### src/rtl/sc_timing_gen.sv
// Sequence-count timing generator: a modulo/saturating step counter with one-hot
// timing decode, terminal count, wrap pulse, sticky illegal-load flag and instruction counter.
module sc_timing_gen #(
   parameter int WIDTH    = 3,
   parameter int DEPTH    = 8,
   parameter int SAT_MODE = 0,
   parameter int ICW      = 8
) (
   input  logic             clk,
   input  logic             rst,
   input  logic             rstsc,
   input  logic             inc,
   input  logic             ld,
   input  logic [WIDTH-1:0] ld_val,
   output logic [WIDTH-1:0] DATA_out,
   output logic [DEPTH-1:0] T_out,
   output logic             tc,
   output logic             wrap_pulse,
   output logic             err,
   output logic [ICW-1:0]   instr_cnt
);

   localparam logic [WIDTH-1:0] LAST    = WIDTH'(DEPTH - 1);
   // One extra bit so DEPTH == 2**WIDTH still compares correctly.
   localparam logic [WIDTH:0]   DEPTH_X = (WIDTH+1)'(DEPTH);

   logic [WIDTH-1:0] cnt_q, cnt_d;
   logic             wrap_q, wrap_d;
   logic             err_q, err_d;
   logic [ICW-1:0]   icnt_q, icnt_d;
   logic             ld_ok;

   assign ld_ok = ({1'b0, ld_val} < DEPTH_X);

   always_comb begin
      cnt_d  = cnt_q;
      wrap_d = 1'b0;
      err_d  = err_q;
      icnt_d = icnt_q;
      if (rstsc) begin
         cnt_d  = '0;
         icnt_d = icnt_q + 1'b1;
      end else if (ld) begin
         if (ld_ok) begin
            cnt_d = ld_val;
         end else begin
            err_d = 1'b1;
         end
      end else if (inc) begin
         if (cnt_q != LAST) begin
            cnt_d = cnt_q + 1'b1;
         end else if (SAT_MODE == 0) begin
            cnt_d  = '0;
            wrap_d = 1'b1;
         end
      end
   end

   always_ff @(posedge clk or posedge rst) begin
      if (rst) begin
         cnt_q  <= '0;
         wrap_q <= 1'b0;
         err_q  <= 1'b0;
         icnt_q <= '0;
      end else begin
         cnt_q  <= cnt_d;
         wrap_q <= wrap_d;
         err_q  <= err_d;
         icnt_q <= icnt_d;
      end
   end

   assign DATA_out   = cnt_q;
   assign T_out      = DEPTH'(1) << cnt_q;
   assign tc         = (cnt_q == LAST);
   assign wrap_pulse = wrap_q;
   assign err        = err_q;
   assign instr_cnt  = icnt_q;

endmodule

### config.mk
export PLATFORM = ihp-sg13g2
export DESIGN_NAME = sc_timing_gen
export DESIGN_NICKNAME = d
export VERILOG_FILES = /design/src/rtl/sc_timing_gen.sv
export SDC_FILE = /design/constraint.sdc
export NUM_CORES = 1
export LEC_CHECK = 0
export BUFFER_PORTS_ARGS = -buffer_cell sg13g2_buf_4
export CAP_MARGIN = 25
export CELL_PAD_IN_SITES_DETAIL_PLACEMENT = 0
export CELL_PAD_IN_SITES_GLOBAL_PLACEMENT = 1
export CORE_AREA = 35 35 98 101
export CTS_BUF_LIST = sg13g2_buf_8 sg13g2_buf_16
export DETAILED_ROUTE_END_ITERATION = 6
export DIE_AREA = 0 0 133 136
export GPL_TIMING_DRIVEN = 0
export PLACE_DENSITY_LB_ADDON = 0.1
export RECOVER_POWER = 50
export SYNTH_ARGS = -nofsm -noshare
export SYNTH_HDL_FRONTEND = slang
export SYNTH_SLANG_ARGS = --single-unit
### constraint.sdc
create_clock -name clk -period 0.8 [get_ports clk]
set_input_delay 0.16 -clock clk [delete_from_list [all_inputs] [get_ports clk]]
set_output_delay 0.16 -clock clk [all_outputs]
set_load 0.02 [all_outputs]
* Word level (Yosys, flattened, before mapping)
Cells that the tools add are included.
** Word-level totals
- Input port bits :: 8
- Register bits :: 12
- Output and inout bits :: 22
- Word-level logic and storage cells :: 17
** Operators by class
- Shifts and indexed selects :: 1
- $add $sub $neg :: 2
- Equal/unequal tests :: 2
- Mux-type cells :: 8
- Reduce and logical (&&, ||, !) cells :: 1
** Operators with widths (count)
- $mux 3 :: 4
- $add 8x1->8 const B :: 1
- $shl 1x3->8 const A :: 1
- $mux 1 :: 4
- $add 3x1->3 const B :: 1
- $eq 3x3->1 const B :: 1
- $ne 3x3->1 const B :: 1
- $reduce_bool 3->1 :: 1

* Longest topological paths before layout
Gate-level depths: netlist of the first run.
- Word-level depth :: 5
- Mapped depth :: 3
- Mapped depth without buffers :: 3

* Worst setup path after synthesis of the first run
Ideal clock, no wire load.
- Path kind :: register to output
- Start point :: register cnt_q[0], in the netlist DATA_out[0]
- End point :: output port T_out[7]
- Stages on the path, launching flop included :: 3
- Arrival time :: 0.659 ns
- Path buffers :: 1
- Setup slack :: -0.019 ns
- Data required time :: 0.640 ns
- Cell sequence :: dfrbpq_1 and3_1 buf_1
** On the way
- Cells in the longest elaborated chain, start to end :: 1
** Ends and longest elaborated chain
- from (decl) :: RTL line 27 : logic [WIDTH-1:0] cnt_q, cnt_d;
- from (signal assigned) :: RTL line 66 : cnt_q <= cnt_d;
- $shl 1x3->8 :: RTL line 74 : assign T_out = DEPTH'(1) << cnt_q;
- to (decl) :: RTL line 16 : output logic [DEPTH-1:0] T_out,
No other way between the ends.

* Final worst setup path of the first run
- Start point :: register cnt_q[2], in the netlist DATA_out[2]
- End point :: output port T_out[7]
Same word-level chain as after synthesis.

==> run summary, run 1 <==
Synthesized netlist net count - 67
Final antenna diode count - 0
Clock Skew - 1.993 ps
Area of the die - 18090 µm²
Final Net Count - 118
Clock Latency Late Sink - 130 ps
Longest Clk Path Bufs - 2
Headroom to the max-slew limit - 0.9125
Max rail drop VDD - 0.01335 V
CP bufs+invs - 3
Endpoints failing hold - 0
RSZ-0062 raised after global routing - yes
Via Count - 537
Warning count from the yosys run - 1
DP HPWL - 2348 µm
Ports placed on the boundary - 30
Core region area - 3803 µm²
Overall overflow remaining after global route - 0
Delay of the slowest critical-path stage - 190 ps
Drt wl/cell - 27.36 µm
Portion of netlist area occupied by mux cells - 0
Well tap count - 0
Final worst path period need - 882.3 ps
Final design area excluding fillers - 1833 µm²
Die outline height - 136 µm
Final clock period utilization by the worst path - 1.103
Wire length of the first global-routing pass - 4197 µm
CTS clk-pin slew, worst paths - 30 ps
Flip-flop cell with the highest count after synthesis - dfrbpq_1
H-Tree Level Count - 1
Largest family of logic cells by synthesized area - simple AND/OR/NAND/NOR gates
Most common cell in the netlist - dfrbpq_1
Distinct cell type count of the synthesized netlist - 17
Number of standard-cell rows in the floorplan - 16
Post-DR vias/cell - 4.927
Final count of pins violating max slew - 0
Crit path capture type - primary output
Critical path startpoint category - register
Post-placement cell count - 91
Synth area leaders - dfrbpq_1 (55%), xnor2_1 (9.6%), xor2_1 (5.5%), nand2_1 (3.4%), nor3_1 (3.4%)
Top-area cell type share of the netlist area - 0.5529
Vias in the first global route - 582
TritonCTS clock tree - done
Summed instance area of the synthesized netlist - 1063 µm²
Final Worst Setup Slack - -82.28 ps
Die boundary width - 133 µm
Final GP Congestion - 0.5049
Critical path's top delay family - buffers and inverters
Post-Layout Cell Count - 109
Status - complete, but fails checks
Xor/xnor share of the synthesized area - 0.1502
Share of post-route cells with drive strength above 1 - 0.4312
CP max FO - 8
Count of TritonRoute iterations in the first routing pass - 3
Post-DP Area - 1504 µm²
Required time of the critical path - 640 ps
Wirelength, routed - 2982 µm
Cell-by-cell listing of the critical path - buf_8 > and3_2 > buf_8 > buf_16
Max-fanout violation count - 0
Max_cap viols - 0
Max frequency - 1.133 GHz
Failing checks - setup timing
Most numerous cell types in the synthesized netlist - dfrbpq_1 (12), xnor2_1 (7), inv_1 (5), nand2_1 (5)
Transition time of the tightest slew-check pin - 219.4 ps
Number of DRC violations after detailed-routing iteration 0 - 10
Clock Sink Count - 12
Signed area change from the synthesized netlist to the final layout - 72.35%
Final antenna-violating net count - 0
Setup violation total in the final timing report - 10
Total power density per cell area - 1207 nW/µm²
Count of filler cells inserted in the layout - 223
Cell occurring most often along the worst timing path - buf_8
Post-synthesis cell type with the largest combined area - dfrbpq_1
Num CTS Buffers - 3
Total track usage - 0.02253
Data arrival, critical path - 720 ps
Sequential share of the synthesized area - 0.5529
Syn Inst Count - 59
Worst setup path class - register to primary output
Worst min-delay path class - input pin to register
Maximum number of pins on one net before global-route repair - 9
Starting density of the core - 0.2796
IO Port Bufs - 28
Detailed-route DRC error count - 0
Mean cell area of the mapped netlist - 18.02 µm²
Compound-cell area share of the yosys netlist - 0.04266
Antenna violations before repair - 0
Number of register bits inferred by synthesis - 12
Post-synthesis simple-gate area fraction - 0.2082
Clock root cell - buf_8
Leakage Power - 140.7 nW
Highest-delay cell along the critical path - dfrbpq_2
## layout by cell type (no fill, tap or decap), types with 2 or more instances in the layout
cell type,count
a21oi_1,3
and2_1,2
and4_1,2
buf_1,15
buf_2,3
buf_4,21
buf_8,10
dfrbpq_1,7
dfrbpq_2,5
inv_1,4
nand2_1,5
nand3_1,3
nand4_1,3
nor3_2,3
o21ai_1,2
xnor2_1,7
xor2_1,4
## worst reg2reg max path, stage by stage (launching register included)
cell      delay (ps)
dfrbpq_2         190
buf_8             80
and3_2           170
buf_1             80
buf_1             60
and4_1           120
## through the flow
stage | setup WS [ps] | TNS, ps | hold WS (ps) | total power, mW | utilization
6_report | -82.28 | -318.3 | 186.9 | 2.212 | 0.4819
5_1_grt | -109.8 | -742.8 | 194.5 | 2.314 | 0.4819
4_1_cts | -67.45 | -230.5 | 183.5 | 2.236 | 0.4599
3_5_place_dp | -80.39 | -428.6 | 273.4 | 1.766 | 0.3955
3_3_place_gp | -16.02 | -37.16 | 269.1 | 1.751 | 0.3879
2_1_floorplan | 1.597 | 0 | 212.7 | 1.432 | -
## kinds of logic after synthesis
family                 Yosys count
XOR/XNOR                        11
flip-flops                      12
other                            1
AO/OA/AOI/OAI                    5
buffers and inverters            7
AND/OR/NAND/NOR                 23
## where the power goes
part           switching, mW  internal (mW)  total [mW]
combinational          0.268          0.326       0.594
sequential             0.136           1.06        1.20
clock                  0.138          0.280       0.418
total                  0.543           1.67        2.21
## layer usage
| layer | track usage | wire length [µm] | vias to the layer above |
|---|---|---|---|
| Metal2 | 0.05198 | 1668 | 230 |
| Metal5 | 0 | 0 | - |
| Metal4 | 0 | 0 | 0 |
| Metal3 | 0.03948 | 1314 | 0 |
| Metal1 | - | - | 307 |
## repair_timing
item                                    CTS  global route
pin swaps                                 5             9
setup buffers                             9             5
resized for setup                        20             6
hold buffers                              0             0
endpoints found under the setup margin   12            14
## sequential cells by signal, summed over array words and instances, names as in the netlist
name        cells
instr_cnt       8
wrap_pulse      1
DATA_out        3
## final timing paths
path                                    from           end  cells after the start  slack [ps]
worst max-delay path             DATA_out[2]      T_out[7]                      4         -80
min in group asynchronous                rst  instr_cnt[5]                      3         530
worst max register to register   DATA_out[2]    wrap_pulse                      5         -20
max in group asynchronous                rst  instr_cnt[2]                      3         150
worst min-delay path                   rstsc   DATA_out[0]                      2         190
worst min register to register  instr_cnt[7]  instr_cnt[7]                      1         290
## cell type report
| type | count | area (µm²) | share of cell area |
|---|---|---|---|
| tie | 1 | 7.258 | 0.003960 |
| timing repair buffer | 46 | 635.0 | 0.3465 |
| sequential | 12 | 596.9 | 0.3257 |
| clock inverter | 1 | 5.443 | 0.002970 |
| clock buffer | 3 | 70.76 | 0.03861 |
| buffer | 2 | 30.84 | 0.01683 |
| inverter | 5 | 34.47 | 0.01881 |
| multi-input combinational | 39 | 451.8 | 0.2465 |
No activity file was read; power rests on OpenSTA's default activity.
==> inputs of run 2 (changes only) <==
Settings changed: ABC_AREA from default to 1.
==> run 2 against run 1 <==
Compared with the run above:
- the flow still finishes with violations (setup timing)
- cell count increased by 20%
- first-iteration DRC count increased by 130%
- highest routed layer is now Metal4
- hold slack improved by 13 ps
- power increased by 5.7%
- fmax increased by 2.2%
- clock power about the same
- die area unchanged
- sequential power about the same
==> run summary, run 2 <==
Most frequent standard cell in the layout excluding fill and tap cells - buf_4
Clock root cell - buf_8
Crit path capture type - primary output
Max-fanout violation count - 0 (unchanged)
Via Count - 610 (+14%)
Synthesized netlist net count - 91 (+36%)
Clock Skew - 1.622 ps (-0.3711 ps)
Starting density of the core - 0.3120 (+0.03244)
Most common cell in the netlist - nand2_1
RSZ-0062 raised after global routing - yes
Number of standard-cell rows in the floorplan - 16 (unchanged)
Post-placement cell count - 115 (+26%)
Area of the die - 18090 µm² (unchanged)
Count of TritonRoute iterations in the first routing pass - 4 (+1)
Die outline height - 136 µm (unchanged)
IO Port Bufs - 28 (unchanged)
Top-area cell type share of the netlist area - 0.4954 (-0.05749)
Post-synthesis cell type with the largest combined area - dfrbpq_1
Status - complete, but fails checks
DP HPWL - 2519 µm (+7.3%)
Number of register bits inferred by synthesis - 12 (unchanged)
Number of buffers inserted for hold repair after clock tree synthesis - 0 (unchanged)
Final GP Congestion - 0.4955 (-1.9%)
Worst R2R Start - instr_cnt[2]
Post-DR vias/cell - 4.656 (-5.5%)
Clock Sink Count - 12 (unchanged)
Setup violation total in the final timing report - 7 (-3)
Commonest cells after routing, fill and taps aside - buf_4 (24), nand2_1 (15), inv_1 (14), buf_1 (12), buf_8 (9)
Longest Clk Path Bufs - 2 (unchanged)
Number of DRC violations after detailed-routing iteration 0 - 23 (+13)
Final design area excluding fillers - 1878 µm² (+2.5%)
Detailed-route DRC error count - 0 (unchanged)
Ports placed on the boundary - 30 (unchanged)
Max reg flops - 8 (unchanged)
Total track usage - 0.02336 (+0.0008302)
Max rail drop VDD - 0.01130 V (-15%)
Maximum number of pins on one net before global-route repair - 9 (unchanged)
CP max FO - 8 (unchanged)
Syn Inst Count - 83 (+41%)
Leakage Power - 136.9 nW (-2.7%)
Worst min-delay path class - input pin to register
Wirelength, routed - 3039 µm (+1.9%)
Final worst path period need - 863.0 ps (-19.30 ps)
Drt wl/cell - 23.20 µm (-15%)
Sequential share of the synthesized area - 0.4954 (-0.05749)
Final Net Count - 140 (+19%)
H-Tree Level Count - 1 (unchanged)
Max frequency - 1.159 GHz (+2.2%)
TritonCTS clock tree - done
Headroom to the max-slew limit - 0.9041 (-0.008359)
Warning count from the yosys run - 1 (unchanged)
Beginning of the critical path - DATA_out[0]
Critical path startpoint category - register
Max_cap viols - 0 (unchanged)
Minimum setup slack after placement - -163.6 ps (-83.17 ps)
Worst setup path class - register to primary output
Required time of the critical path - 640 ps (about the same)
Die boundary width - 133 µm (unchanged)
Flip-flop cell with the highest count after synthesis - dfrbpq_1
Failing checks - setup timing
Share of post-route cells with drive strength above 1 - 0.3969 (-0.03425)
Most numerous cell types in the synthesized netlist - nand2_1 (16), inv_1 (15), dfrbpq_1 (12)
Hold Crit Depth - 2 (unchanged)
Num CTS Buffers - 3 (unchanged)
Distinct cell type count of the synthesized netlist - 18 (+1)
Hold Crit Start - rstsc
Final clock period utilization by the worst path - 1.079 (-0.02412)
Post-Layout Cell Count - 131 (+20%)
Endpoints failing hold - 0 (unchanged)
Vias in the first global route - 643 (+10%)
Final Worst Setup Slack - -62.98 ps (+19.30 ps)
Signed area change from the synthesized netlist to the final layout - 58.26%
Post-DP Area - 1631 µm² (+8.4%)
Well tap count - 0 (unchanged)
Summed instance area of the synthesized netlist - 1187 µm² (+12%)
Final antenna-violating net count - 0 (unchanged)
Final count of pins violating max slew - 0 (unchanged)
Mean cell area of the mapped netlist - 14.30 µm² (-21%)
Synth area leaders - dfrbpq_1 (50%), nand2_1 (9.8%), inv_1 (6.9%), nand3_1 (4.6%), nor3_1 (4.6%)
Final antenna diode count - 0 (unchanged)
Transition time of the tightest slew-check pin - 240.4 ps (+20.96 ps)
Clock Latency Late Sink - 120 ps (about the same)
Total power density per cell area - 1244 nW/µm² (+3.1%)
Register-to-Register Path Depth - 4 (-1)
Data arrival, critical path - 700 ps (-20 ps)
CTS clk-pin slew, worst paths - 30 ps (about the same)
Antenna violations before repair - 0 (unchanged)
Core region area - 3803 µm² (unchanged)
Overall overflow remaining after global route - 0 (unchanged)
Wire length of the first global-routing pass - 4471 µm (+6.5%)
[run 2: layout make-up]
cell class | count | area (µm²)
fill | 225 | 1925
timing repair buffer | 45 | 606.0
sequential | 12 | 596.9
multi-input combinational | 52 | 486.3
inverter | 15 | 88.91
clock buffer | 3 | 70.76
buffer | 2 | 16.33
tie | 1 | 7.258
clock inverter | 1 | 5.443
[run 2: repair_timing]
item | 4_1_cts | 5_1_grt
setup endpoints to repair | 12 | 14
hold endpoints to repair | 0 | 0
setup buffers | 11 | 6
resized for setup | 13 | 8
pin swaps | 3 | 5
[run 2: final timing paths]
kind / endpoint / slack [ps]
max in group asynchronous: DATA_out[1] / 250
setup / recovery: tc / -60
setup reg to reg: instr_cnt[3] / 60
min in group asynchronous: instr_cnt[7] / 410
hold reg to reg: instr_cnt[0] / 290
hold / removal: instr_cnt[0] / 200
[run 2: metrics by stage]
stage | utilization | TNS [ps] | total power [mW] | hold slack, ps
after CTS | 0.4804 | -388.4 | 2.344 | 199.2
after global placement | 0.4213 | -52.99 | 1.873 | 288.3
after detailed placement | 0.4289 | -779.5 | 1.894 | 294.6
after floorplan | - | 0 | 1.522 | 233.2
after global routing | 0.4938 | -603.0 | 2.463 | 205.1
final | 0.4938 | -277.8 | 2.337 | 199.5
[run 2: logic make-up after synthesis]
group           after synthesis  share of synthesized area
simple gates                 40                     0.2875
xor+xnor                      4                    0.04893
buf+inv                      18                     0.1009
flops                        12                     0.4954
compound gates                8                    0.06116
other cells                   1                   0.006116
[run 2: critical path, cell delays in order, from the launching register on]
cell and delay, ps:
dfrbpq_2 190, buf_8 80, nand2_2 60, nor2_2 80, buf_2 100, buf_8 70
[run 2: power by group]
group / switching, mW / internal, mW
Clock: 0.136 / 0.280
Combinational: 0.347 / 0.362
Sequential: 0.125 / 1.09
[run 2: metal layers]
| layer | track usage | up-vias | wire length, µm |
|---|---|---|---|
| Metal5 | 0 | - | 0 |
| Metal4 | 0 | 0 | 26 |
| Metal3 | 0.03948 | 6 | 1353 |
| Metal2 | 0.05578 | 242 | 1659 |
| Metal1 | - | 362 | - |
